### src/rtl/rv_bus_pkg.sv
// rtl/rv_bus_pkg.sv - shared widths and types for the instruction/data memory arbiter
package rv_bus_pkg;

    localparam int ADDR_W = 32;
    localparam int DATA_W = 32;

    typedef enum logic [1:0] {
        OWN_NONE,
        OWN_IF,
        OWN_DR,
        OWN_DW
    } owner_e;

    typedef enum logic {
        IDLE,
        RESP
    } arb_state_e;

endpackage

### src/rtl/mem_arbiter_if.sv
// rtl/mem_arbiter_if.sv - requester and RAM command bundle shared by the arbiter and its users
interface mem_arbiter_if;
    import rv_bus_pkg::*;

    logic              if_req;
    logic [ADDR_W-1:0] if_addr;
    logic              if_gnt;
    logic              if_rvalid;
    logic [DATA_W-1:0] if_rdata;

    logic              dr_req;
    logic [ADDR_W-1:0] dr_addr;
    logic              dr_gnt;
    logic              dr_rvalid;
    logic [DATA_W-1:0] dr_rdata;

    logic              dw_req;
    logic [ADDR_W-1:0] dw_addr;
    logic [DATA_W-1:0] dw_data;
    logic [3:0]        dw_strb;
    logic              dw_gnt;

    logic              mem_en;
    logic              mem_we;
    logic [ADDR_W-1:0] mem_addr;
    logic [DATA_W-1:0] mem_wdata;
    logic [3:0]        mem_strb;
    logic [DATA_W-1:0] mem_rdata;

    logic              stall;

    modport slave (
        input  if_req, if_addr, dr_req, dr_addr,
        input  dw_req, dw_addr, dw_data, dw_strb, mem_rdata,
        output if_gnt, if_rvalid, if_rdata, dr_gnt, dr_rvalid, dr_rdata, dw_gnt,
        output mem_en, mem_we, mem_addr, mem_wdata, mem_strb, stall
    );

    modport master (
        output if_req, if_addr, dr_req, dr_addr,
        output dw_req, dw_addr, dw_data, dw_strb, mem_rdata,
        input  if_gnt, if_rvalid, if_rdata, dr_gnt, dr_rvalid, dr_rdata, dw_gnt,
        input  mem_en, mem_we, mem_addr, mem_wdata, mem_strb, stall
    );

endinterface

### src/rtl/mem_arb_prio.sv
// rtl/mem_arb_prio.sv - combinational winner select: write > read > fetch unless fetch is starved
module mem_arb_prio
    import rv_bus_pkg::*;
(
    input  logic   if_req,
    input  logic   dr_req,
    input  logic   dw_req,
    input  logic   starve,
    output owner_e winner
);

    always_comb begin
        winner = OWN_NONE;
        if (if_req && starve) begin
            winner = OWN_IF;
        end else if (dw_req) begin
            winner = OWN_DW;
        end else if (dr_req) begin
            winner = OWN_DR;
        end else if (if_req) begin
            winner = OWN_IF;
        end
    end

endmodule

### src/rtl/mem_arbiter.sv
// rtl/mem_arbiter.sv - three-requester arbiter in front of a single-port synchronous RAM
module mem_arbiter
    import rv_bus_pkg::*;
#(
    parameter int STARVE_LIMIT = 3
) (
    input  logic         clk,
    input  logic         rst_n,
    mem_arbiter_if.slave bus
);

    localparam logic [1:0] STARVE_MAX = 2'(STARVE_LIMIT);

    arb_state_e        state_q, state_d;
    owner_e            owner_q, owner_d;
    owner_e            winner;
    logic [1:0]        starve_q, starve_d;

    logic              if_gnt, dr_gnt, dw_gnt;
    logic              if_rvalid, dr_rvalid;
    logic              mem_en, mem_we;
    logic [ADDR_W-1:0] mem_addr;
    logic [DATA_W-1:0] mem_wdata;
    logic [3:0]        mem_strb;
    logic              unused_addr_lsbs;

    mem_arb_prio u_prio (
        .if_req (bus.if_req),
        .dr_req (bus.dr_req),
        .dw_req (bus.dw_req),
        .starve (starve_q == STARVE_MAX),
        .winner (winner)
    );

    always_ff @(posedge clk or negedge rst_n) begin
        if (!rst_n) begin
            state_q  <= IDLE;
            owner_q  <= OWN_NONE;
            starve_q <= '0;
        end else begin
            state_q  <= state_d;
            owner_q  <= owner_d;
            starve_q <= starve_d;
        end
    end

    always_comb begin
        state_d   = state_q;
        owner_d   = owner_q;
        starve_d  = starve_q;
        if_gnt    = 1'b0;
        dr_gnt    = 1'b0;
        dw_gnt    = 1'b0;
        if_rvalid = 1'b0;
        dr_rvalid = 1'b0;
        mem_en    = 1'b0;
        mem_we    = 1'b0;
        mem_addr  = '0;
        mem_wdata = '0;
        mem_strb  = '0;

        case (state_q)
            // Grants are combinational, so they are also held off while reset is asserted.
            IDLE: if (rst_n) begin
                case (winner)
                    OWN_DW: begin
                        dw_gnt    = 1'b1;
                        mem_en    = 1'b1;
                        mem_we    = 1'b1;
                        mem_addr  = {bus.dw_addr[ADDR_W-1:2], 2'b00};
                        mem_wdata = bus.dw_data;
                        mem_strb  = bus.dw_strb;
                    end
                    OWN_DR: begin
                        dr_gnt   = 1'b1;
                        mem_en   = 1'b1;
                        mem_addr = {bus.dr_addr[ADDR_W-1:2], 2'b00};
                        owner_d  = OWN_DR;
                        state_d  = RESP;
                    end
                    OWN_IF: begin
                        if_gnt   = 1'b1;
                        mem_en   = 1'b1;
                        mem_addr = {bus.if_addr[ADDR_W-1:2], 2'b00};
                        owner_d  = OWN_IF;
                        state_d  = RESP;
                    end
                    default: ;
                endcase
            end
            RESP: begin
                if_rvalid = (owner_q == OWN_IF);
                dr_rvalid = (owner_q == OWN_DR);
                owner_d   = OWN_NONE;
                state_d   = IDLE;
            end
            default: state_d = IDLE;
        endcase

        if (!bus.if_req || if_gnt) begin
            starve_d = '0;
        end else if ((dw_gnt || dr_gnt) && starve_q != STARVE_MAX) begin
            starve_d = starve_q + 2'd1;
        end
    end

    assign bus.if_gnt    = if_gnt;
    assign bus.dr_gnt    = dr_gnt;
    assign bus.dw_gnt    = dw_gnt;
    assign bus.if_rvalid = if_rvalid;
    assign bus.dr_rvalid = dr_rvalid;
    assign bus.if_rdata  = if_rvalid ? bus.mem_rdata : '0;
    assign bus.dr_rdata  = dr_rvalid ? bus.mem_rdata : '0;
    assign bus.mem_en    = mem_en;
    assign bus.mem_we    = mem_we;
    assign bus.mem_addr  = mem_addr;
    assign bus.mem_wdata = mem_wdata;
    assign bus.mem_strb  = mem_strb;
    assign bus.stall     = (bus.if_req & ~if_rvalid) | (bus.dr_req & ~dr_rvalid) | (bus.dw_req & ~dw_gnt);

    assign unused_addr_lsbs = ^{bus.if_addr[1:0], bus.dr_addr[1:0], bus.dw_addr[1:0]};

endmodule

### src/flat_wrapper.sv
// flat-port wrapper written by rule: the top's interface ports become plain ports
module mem_arbiter_flat import rv_bus_pkg::*;
#(
    parameter int STARVE_LIMIT = 3
)
  (clk, rst_n, bus_if_req, bus_if_addr, bus_dr_req, bus_dr_addr, bus_dw_req, bus_dw_addr, bus_dw_data, bus_dw_strb, bus_mem_rdata, bus_if_gnt, bus_if_rvalid, bus_if_rdata, bus_dr_gnt, bus_dr_rvalid, bus_dr_rdata, bus_dw_gnt, bus_mem_en, bus_mem_we, bus_mem_addr, bus_mem_wdata, bus_mem_strb, bus_stall);
  mem_arbiter_if bus_i ();
  input  logic clk;
  input  logic rst_n;
  input wire logic [$bits(bus_i.if_req)-1:0] bus_if_req;
  input wire logic [$bits(bus_i.if_addr)-1:0] bus_if_addr;
  input wire logic [$bits(bus_i.dr_req)-1:0] bus_dr_req;
  input wire logic [$bits(bus_i.dr_addr)-1:0] bus_dr_addr;
  input wire logic [$bits(bus_i.dw_req)-1:0] bus_dw_req;
  input wire logic [$bits(bus_i.dw_addr)-1:0] bus_dw_addr;
  input wire logic [$bits(bus_i.dw_data)-1:0] bus_dw_data;
  input wire logic [$bits(bus_i.dw_strb)-1:0] bus_dw_strb;
  input wire logic [$bits(bus_i.mem_rdata)-1:0] bus_mem_rdata;
  output wire logic [$bits(bus_i.if_gnt)-1:0] bus_if_gnt;
  output wire logic [$bits(bus_i.if_rvalid)-1:0] bus_if_rvalid;
  output wire logic [$bits(bus_i.if_rdata)-1:0] bus_if_rdata;
  output wire logic [$bits(bus_i.dr_gnt)-1:0] bus_dr_gnt;
  output wire logic [$bits(bus_i.dr_rvalid)-1:0] bus_dr_rvalid;
  output wire logic [$bits(bus_i.dr_rdata)-1:0] bus_dr_rdata;
  output wire logic [$bits(bus_i.dw_gnt)-1:0] bus_dw_gnt;
  output wire logic [$bits(bus_i.mem_en)-1:0] bus_mem_en;
  output wire logic [$bits(bus_i.mem_we)-1:0] bus_mem_we;
  output wire logic [$bits(bus_i.mem_addr)-1:0] bus_mem_addr;
  output wire logic [$bits(bus_i.mem_wdata)-1:0] bus_mem_wdata;
  output wire logic [$bits(bus_i.mem_strb)-1:0] bus_mem_strb;
  output wire logic [$bits(bus_i.stall)-1:0] bus_stall;
  assign bus_i.if_req = bus_if_req;
  assign bus_i.if_addr = bus_if_addr;
  assign bus_i.dr_req = bus_dr_req;
  assign bus_i.dr_addr = bus_dr_addr;
  assign bus_i.dw_req = bus_dw_req;
  assign bus_i.dw_addr = bus_dw_addr;
  assign bus_i.dw_data = bus_dw_data;
  assign bus_i.dw_strb = bus_dw_strb;
  assign bus_i.mem_rdata = bus_mem_rdata;
  assign bus_if_gnt = bus_i.if_gnt;
  assign bus_if_rvalid = bus_i.if_rvalid;
  assign bus_if_rdata = bus_i.if_rdata;
  assign bus_dr_gnt = bus_i.dr_gnt;
  assign bus_dr_rvalid = bus_i.dr_rvalid;
  assign bus_dr_rdata = bus_i.dr_rdata;
  assign bus_dw_gnt = bus_i.dw_gnt;
  assign bus_mem_en = bus_i.mem_en;
  assign bus_mem_we = bus_i.mem_we;
  assign bus_mem_addr = bus_i.mem_addr;
  assign bus_mem_wdata = bus_i.mem_wdata;
  assign bus_mem_strb = bus_i.mem_strb;
  assign bus_stall = bus_i.stall;
  mem_arbiter #(.STARVE_LIMIT(STARVE_LIMIT)) u_core (.clk(clk), .rst_n(rst_n), .bus(bus_i));
endmodule
### config.mk
export PLATFORM = ihp-sg13g2
export DESIGN_NAME = mem_arbiter_flat
export DESIGN_NICKNAME = d
export VERILOG_FILES = /design/src/rtl/rv_bus_pkg.sv /design/src/rtl/mem_arbiter_if.sv /design/src/rtl/mem_arb_prio.sv /design/src/rtl/mem_arbiter.sv /design/src/flat_wrapper.sv
export SDC_FILE = /design/constraint.sdc
export NUM_CORES = 1
export LEC_CHECK = 0
export BUFFER_PORTS_ARGS = -buffer_cell sg13g2_buf_1
export CORE_MARGIN = 18
export CORE_UTILIZATION = 34
export DETAILED_ROUTE_END_ITERATION = 8
export GPL_ROUTABILITY_DRIVEN = 0
export PLACE_DENSITY_LB_ADDON = 0.05
export SLEW_MARGIN = 5
export SYNTH_ARGS = -nofsm -noshare
export SYNTH_HDL_FRONTEND = slang
export SYNTH_HIERARCHICAL = 1
export SYNTH_SLANG_ARGS = --single-unit
### constraint.sdc
create_clock -name clk -period 3 [get_ports clk]
set_clock_uncertainty 0.1 [all_clocks]
set_input_delay 0.45 -clock clk [delete_from_list [all_inputs] [get_ports clk]]
set_output_delay 0.45 -clock clk [all_outputs]
set_load 0.01 [all_outputs]
==> metrics.yaml, run 1 <==
drv_fanout: 0
r2r-start: "u_core/starve_q[1]$_DFFE_PN0P_"
synthesis.area_sq_um: 2910
rsz0062_at_grt: "no"
path_class: "in2out"
drt-total-wl_microns: 13700
tightest_slew_ps: 307
synth-seq-area-share_pct: 8.41
initial_core_util_pct: 34.9
crit_path_end_kind: "primary output"
cp.arrival_ps: 1760
max_cap_viol_count: 0
cts_max_level: 1
slew_viol_final: 0
cts_hold_buffers: 0
cts_buffer_depth: 2
ctsResizeCount: 0
clock-sinks: 5
p_leak_uw: 0.223
syn_inst: 265
fin_setup_tns_ps: 0
min_period_ps: 2310
finalHoldViolations: 0
postCtsSetupBuffers: 0
final_util_pct: 61.0
diodes: 0
first_global_vias: 2573
ys_seq_elements: 5
maxSlewHeadroom_pct: 87.7
via_per_inst: 4.55
hold_start: "u_core/starve_q[1]$_DFFE_PN0P_"
final_common_cell: "buf_1"
drt_iter0_markers: 83
cp.required_ps: 2450
status: "complete, no violations"
filler_cell_count: 522
grtUsageTotal_pct: 10.4
grt_start_max_net_pins: 9
yosysWarnings: 5
num_rows: 24
nets: 747
clk_pin_slew_ps: 30
tap-cell-count: 0
holdPathStages: 2
antenna_found_initial: 0
seqCellArea_sq_um: 245
portBuffers: 300
clk_latency_ps: 160
grt_pass1_wl_microns: 18700
wl_metal4_microns: 87
grt-ovfl-total: 0
dp.final_hpwl_microns: 12700
cp-start-kind: "input port"
rr_endpoint: "u_core/owner_q[1]$_DFFE_PN0P_"
die_area_sq_um: 16500
multiInputGateArea_sq_um: 2320
drive_gt1_share_pct: 1.04
fmax_mhz: 432
drt-metal2-wl_microns: 7150
synth_cell_types: 22
vias: 2624
avgSynthCellArea_sq_um: 11.0
cts_tree: "done"
worst_slack_ps: 687
drc: 0
fp.dieH_microns: 129
wire_per_inst_microns: 23.8
core_area_sq_um: 8360
critPathMaxFanout: 8
setup_viol: 0
holdCritPathClass: "reg2reg"
fin_crit_sh_pct: 77.1
reg2reg_slack_ps: 1560
first_pass_iters: 4
area_delta_synth_final_pct: 75.1
cts_made_buffers: 3
holdPathEnd: "u_core/starve_q[1]$_DFFE_PN0P_"
timing.hold.ws_ps: 222
pwr_density_cell_nw_per_um2: 79.8
ir_drop_uv: 482
layout_common_cells: "335 x buf_1, 101 x and2_1, 34 x nor2_1"
wl_metal3_microns: 6480
cts-root-buf: "buf_4"
ios: 309
ff2ff_path_depth: 7
die_x_microns: 129
ant_nets: 0
place_ws_ps: 669
-- logic make-up after synthesis --
family,count (synthesis),synth area share [%]
muxes,30,18.7
AOI/OAI and AO/OA,44,15.8
DFF,5,8.41
buffers and inverters,35,11.6
and+or+nand+nor,150,45.2
other,1,0.249
-- power breakdown --
part	internal, uW	switching [uW]
logic	122	123
clock network	37.3	17.5
registers	101	5.55
-- synthesized netlist by cell type --
cell      count  area share [%]
and2_1      101              31
nor2_1       34             8.5
a22oi_1      31              12
mux2_1       30              19
buf_2        13             4.0
buf_1        10             2.5
a21oi_1       7             2.2
inv_1         7             1.3
dfrbpq_1      5             8.4
nand2b_1      5             1.6
buf_8         4             3.2
o21ai_1       4             1.2
a21o_1        2            0.87
nand3b_1      2            0.87
nor2b_2       2            0.87
nor3_1        2            0.62
and3_2        1            0.44
buf_4         1            0.50
nand3_1       1            0.31
nor2b_1       1            0.31
or2_1         1            0.31
tielo         1            0.25
-- final cells by class --
type | instances | area share, %
clock buffers | 3 | 0.853
clock inverters | 1 | 0.107
inverters | 7 | 0.747
multi-input cells | 224 | 45.6
flip-flops and latches | 5 | 4.80
tie cells | 2 | 0.284
repair buffers | 335 | 47.7
-- state kept, by name (all words and copies together), names as in the netlist --
register / cells
u_core/state_q: 1
u_core/owner_q: 2
u_core/starve_q: 2
-- critical path, cell delays in order --
cell	delay (ps)
buf_1	80
nor2_1	50
a21oi_1	250
nor2b_2	270
buf_1	190
buf_1	180
a22oi_1	110
nor2_1	70
buf_1	120
-- how the worst max path moves through the flow --
stage / startpoint / slack [ps] / end
2_1_floorplan: bus_dw_req / 1280 / bus_mem_addr[21]
3_3_place_gp: bus_if_req / 680 / bus_mem_addr[22]
3_5_place_dp: bus_dw_req / 670 / bus_mem_addr[24]
4_1_cts: bus_dw_req / 660 / bus_mem_addr[24]
5_1_grt: bus_dw_req / 520 / bus_mem_addr[27]
6_report: bus_dw_req / 690 / bus_mem_addr[7]
-- metrics by stage --
stage | cell area [sq um] | std cells | power [uW]
final | 5100 | 577 | 407
after global routing | 5100 | 577 | 440
after CTS | 5100 | 577 | 409
after detailed placement | 5050 | 573 | 354
after global placement | 5050 | 573 | 350
after floorplan | 2920 | 266 | 247
-- per-layer routing --
layer,vias to the layer above,share of wire (%),global-route usage [%]
Metal5,-,0,0
Metal4,0,0.63,0
Metal3,20,47,16.5
Metal2,1103,52,26.1
Metal1,1501,-,-
Power figures use the tool's default switching activity.
==> run 2, diff against run 1 <==
--- a/config.mk
+++ b/config.mk
@@ -7,7 +7,7 @@
 export LEC_CHECK = 0
 export BUFFER_PORTS_ARGS = -buffer_cell sg13g2_buf_1
 export CORE_MARGIN = 18
-export CORE_UTILIZATION = 34
+export CORE_UTILIZATION = 28
 export DETAILED_ROUTE_END_ITERATION = 8
 export GPL_ROUTABILITY_DRIVEN = 0
 export PLACE_DENSITY_LB_ADDON = 0.05
==> constraint.sdc (replaced) <==
create_clock -name clk -period 2.1 [get_ports clk]
set_clock_uncertainty 0.1 [all_clocks]
set_input_delay 0.315 -clock clk [delete_from_list [all_inputs] [get_ports clk]]
set_output_delay 0.315 -clock clk [all_outputs]
set_load 0.01 [all_outputs]
==> run 2 against run 1 <==
Die area rose by 15%. Sequential cell count unchanged. Clock power increased by 45%. Combinational power increased by 44%. Critical path depth shrank 1. Highest routed layer unchanged. Routed wire length increased by 3.1%. Via count is 2.2% higher. Critical endpoint is now bus_mem_addr[4]. Sequential power rose by 43%. Global-route usage shrank 0.85 points. Worst hold slack worse by 5.4 ps. Non-clock buffer count grew 4.
==> metrics.yaml, run 2 (synthesized netlist as in run 1, its figures left out) <==
grt_use_metal2_pct: 23.0
timing.hold.ws_ps: 217
ir_drop_uv: 683
first_global_vias: 2764
cp_common_cell: "buf_1"
clockPowerShare_pct: 13.6
status: "complete, no violations"
ios: 309
fin_setup_tns_ps: 0
vias: 2682
min_period_ps: 1880
slew_viol_final: 0
cts_made_buffers: 3
cp.arrival_ps: 1470
p_sw_uw: 213
power.internal_uw: 374
cts_buffer_depth: 2
clk_latency_ps: 160
drt-total-wl_microns: 14100
portBuffers: 300
fp.dieH_microns: 138
via_per_inst: 4.62
ff2ff_path_depth: 7
p_comb_share_pct: 60.4
ant_nets: 0
cts_tree: "done"
cts_max_level: 1
critPathMaxFanout: 8
holdCritPathClass: "reg2reg"
nets: 751
initial_core_util_pct: 29.1
dp.final_hpwl_microns: 13100
first_pass_iters: 4
holdPathStages: 1
clock-sinks: 5
wire_per_inst_microns: 24.3
cts_hold_buffers: 0
rsz0062_at_grt: "no"
global_route.peak_usage_layer: "Metal2"
core_area_sq_um: 10000
ctsResizeCount: 0
cts-root-buf: "buf_4"
num_rows: 26
grt.metal3_usage_pct: 15.8
fmax_mhz: 532
final_common_cell: "buf_1"
setup_viol: 0
reg_top3: "u_core/owner_q: 2 flops, u_core/starve_q: 2 flops, u_core/state_q: 1 flops"
tightest_slew_ps: 223
crit_path_end_kind: "primary output"
cp-start-kind: "register"
maxSlewHeadroom_pct: 91.1
drive_gt1_share_pct: 1.20
postCtsSetupBuffers: 0
critical_path.cell_chain: "and2_1 -> a21oi_1 -> buf_1 -> buf_1 -> mux2_1 -> a22oi_1 -> nor2_1 -> buf_1"
die_area_sq_um: 19000
area_delta_synth_final_pct: 76.2
drt_iter0_markers: 92
diodes: 0
p_leak_uw: 0.318
grt.metal4_usage_pct: 0.170
swShare_pct: 36.3
grt-ovfl-total: 0
fin_crit_sh_pct: 89.5
finalHoldViolations: 0
grt_start_max_net_pins: 9
clk_pin_slew_ps: 30
max_stage_delay_ps: 250
die_x_microns: 138
tap-cell-count: 0
cpMaxStageDelayCell: "buf_1"
grt_pass1_wl_microns: 20300
layout_common_cells: "338 x buf_1, 101 x and2_1, 34 x nor2_1"
antenna_found_initial: 0
path_class: "reg2out"
seqPwrFrac_pct: 26.0
drc: 0
max_cap_viol_count: 0
drv_fanout: 0
pwr_density_cell_nw_per_um2: 114
grtUsageTotal_pct: 9.51
cp.required_ps: 1680
## run 2: cell types whose count changed in the layout (fill, tap and decap cells not counted), sizes merged
| cell | change |
|---|---|
| buf | +4 |
## run 2: critical path: cells and delay by family (launching register included)
kind | cells | cell delay [ps]
mux | 1 | 210
compound gates | 2 | 220
buf+inv | 3 | 540
flops | 1 | 200
simple gates | 2 | 140
## run 2: power by group through the flow
stage	Combinational, uW	Sequential [uW]	Clock [uW]
6_report	354	153	80.0
5_1_grt	394	154	85.4
4_1_cts	357	153	81.0
3_5_place_dp	356	154	0
3_3_place_gp	351	154	0
2_1_floorplan	202	151	0
## run 2: area by class of cell
class | instances | area, sq um
Fill cell | 676 | 4870
Timing Repair Buffer | 339 | 2460
Multi-Input combinational cell | 224 | 2320
Sequential cell | 5 | 245
Clock buffer | 3 | 43.5
Inverter | 7 | 38.1
Tie cell | 2 | 14.5
Clock inverter | 1 | 5.44
## run 2: final timing paths
| check | slack (ps) | end | from |
|---|---|---|---|
| setup / recovery | 220 | bus_mem_addr[4] | u_core/starve_q[1]$_DFFE_PN0P_ |
| setup reg to reg | 900 | u_core/state_q$_DFF_PN0_ | u_core/starve_q[1]$_DFFE_PN0P_ |
| min in group asynchronous | 470 | u_core/starve_q[0]$_DFFE_PN0P_ | rst_n |
| hold / removal | 220 | u_core/owner_q[0]$_DFFE_PN0P_ | u_core/state_q$_DFF_PN0_ |
| max in group asynchronous | 1410 | u_core/owner_q[0]$_DFFE_PN0P_ | rst_n |
| hold reg to reg | 220 | u_core/owner_q[0]$_DFFE_PN0P_ | u_core/state_q$_DFF_PN0_ |
## run 2: layer usage
layer	routed length, microns	up-vias
Metal1	-	1510
Metal2	7100	1136
Metal3	6780	36
Metal4	257	0
Metal5	0	-
## run 2: stage by stage
step | total power (uW) | area [sq um] | util, % | std cells | setup WS [ps]
6_report | 587 | 5130 | 51.3 | 581 | 220
5_1_grt | 633 | 5130 | 51.3 | 581 | 38.7
4_1_cts | 591 | 5130 | 51.3 | 581 | 210
3_5_place_dp | 510 | 5080 | 50.8 | 577 | 240
3_3_place_gp | 505 | 5080 | 50.8 | 577 | 259
2_1_floorplan | 353 | 2920 | - | 266 | 649
==> run 3, diff against run 2 <==
--- a/config.mk
+++ b/config.mk
@@ -6,6 +6,7 @@
 export NUM_CORES = 1
 export LEC_CHECK = 0
 export BUFFER_PORTS_ARGS = -buffer_cell sg13g2_buf_1
+export CORE_ASPECT_RATIO = 0.75
 export CORE_MARGIN = 18
 export CORE_UTILIZATION = 28
 export DETAILED_ROUTE_END_ITERATION = 8
==> run 3 against run 2 <==
Worst hold slack worse by 2.2 ps. Combinational power about the same. Clock power about the same. Cell area down 0.25%. Critical endpoint is now bus_mem_wdata[6]. Non-clock buffer count down 2. Via count up 1.2%. Largest power group unchanged. Maximum frequency up 1.5%.
==> metrics.yaml, run 3 (synthesized netlist as in run 1, its figures left out) <==
tightest_slew_ps: 215
holdCritPathClass: "reg2reg"
cp_common_cell: "buf_1"
portBuffers: 300
reg2reg_slack_ps: 760
drive_gt1_share_pct: 1.38
cpMaxStageDelayCell: "and3_2"
max_stage_delay_ps: 190
grt-ovfl-total: 0
layout_common_cells: "335 x buf_1, 101 x and2_1, 34 x nor2_1"
cts_max_level: 1
via_per_inst: 4.69
dp.final_hpwl_microns: 13200
status: "complete, no violations"
holdPathEnd: "u_core/starve_q[1]$_DFFE_PN0P_"
first_global_vias: 2659
hold_start: "u_core/starve_q[1]$_DFFE_PN0P_"
die_x_microns: 154
cp-start-kind: "input port"
rsz0062_at_grt: "no"
pwr_density_cell_nw_per_um2: 115
fp.dieH_microns: 124
cts_made_buffers: 3
ff2ff_path_depth: 7
nets: 749
tap-cell-count: 0
drt-total-wl_microns: 14300
area_delta_synth_final_pct: 75.7
drv_fanout: 0
finalHoldViolations: 0
die_area_sq_um: 19100
path_class: "in2out"
ir_drop_uv: 1380
drc: 0
multiInputGateArea_sq_um: 2320
cts_buffer_depth: 2
r2r-start: "u_core/starve_q[1]$_DFFE_PN0P_"
cts-root-buf: "buf_4"
clk_pin_slew_ps: 30
postCtsSetupBuffers: 0
power.total_uw: 587
path_delay_family: "buffers and inverters"
antenna_found_initial: 0
diodes: 0
fin_crit_sh_pct: 88.2
clock-sinks: 5
rr_endpoint: "u_core/owner_q[1]$_DFFE_PN0P_"
setup_viol: 0
critical_path.cell_chain: "buf_1 -> nor2_1 -> a21oi_1 -> buf_1 -> and3_2 -> buf_1 -> buf_1 -> and2_1 -> buf_1"
vias: 2713
fmax_mhz: 540
holdPathStages: 2
min_period_ps: 1850
timing.hold.ws_ps: 215
final_common_cell: "buf_1"
clk_latency_ps: 160
cp.required_ps: 1680
num_rows: 23
max_cap_viol_count: 0
core_area_sq_um: 10200
drt_iter0_markers: 103
grt_start_max_net_pins: 9
cts_hold_buffers: 0
ctsResizeCount: 0
p_leak_uw: 0.335
maxSlewHeadroom_pct: 91.4
initial_core_util_pct: 28.6
filler_cell_count: 671
slew_viol_final: 0
grtUsageTotal_pct: 9.38
cts_tree: "done"
path_buf_inv: 5
first_pass_iters: 4
grt_pass1_wl_microns: 20200
critPathMaxFanout: 8
ant_nets: 0
reg_top3: "u_core/owner_q: 2 flops, u_core/starve_q: 2 flops, u_core/state_q: 1 flops"
crit_path_end_kind: "primary output"
seqCellArea_sq_um: 245
fin_setup_tns_ps: 0
cp.arrival_ps: 1440
wire_per_inst_microns: 24.7
ios: 309
==> run 3: per-stage QoR <==
stage,instance area (sq um),cells,worst slack (ps),util (%)
after floorplan,2920,266,649,-
final,5120,579,248,50.3
after CTS,5120,579,227,50.3
after global placement,5070,575,261,49.8
after global routing,5120,579,91.1,50.3
after detailed placement,5070,575,240,49.8
==> run 3: worst max-delay path by stage <==
stage,to,startpoint,slack [ps],depth (start not counted)
2_1_floorplan,bus_mem_addr[21],bus_dw_req,650,7
3_3_place_gp,bus_mem_addr[30],bus_dw_req,260,9
3_5_place_dp,bus_mem_wdata[6],bus_dw_req,240,9
4_1_cts,bus_mem_addr[22],u_core/starve_q[1]$_DFFE_PN0P_,230,8
5_1_grt,bus_mem_wdata[6],u_core/starve_q[0]$_DFFE_PN0P_,90,8
6_report,bus_mem_wdata[6],bus_dw_req,250,9
==> run 3: final cells by class <==
class,instances,area share [%]
Sequential cell,5,4.78
Inverter,7,0.744
Tie cell,2,0.283
Timing Repair Buffer,337,47.8
Clock buffer,3,0.850
Multi-Input combinational cell,224,45.4
Clock inverter,1,0.106
==> run 3: metal layers <==
layer | vias to the layer above | share of wire, % | GRT usage (%) | wire length, microns
Metal2 | 1180 | 51 | 22.6 | 7230
Metal5 | - | 0 | 0 | 0
Metal1 | 1505 | - | - | -
Metal4 | 0 | 1.2 | 0.121 | 170
Metal3 | 28 | 48 | 15.7 | 6880
==> run 3: tightest hold or removal path, stage by stage (launching register included) <==
cell      delay [ps]
dfrbpq_1         190
a21oi_1           50
nor3_1            40
==> run 3: power by group <==
part	switching, uW	internal (uW)	total (uW)
sequential	7.66	145	152
combinational	179	175	355
clock	26.2	53.4	79.9
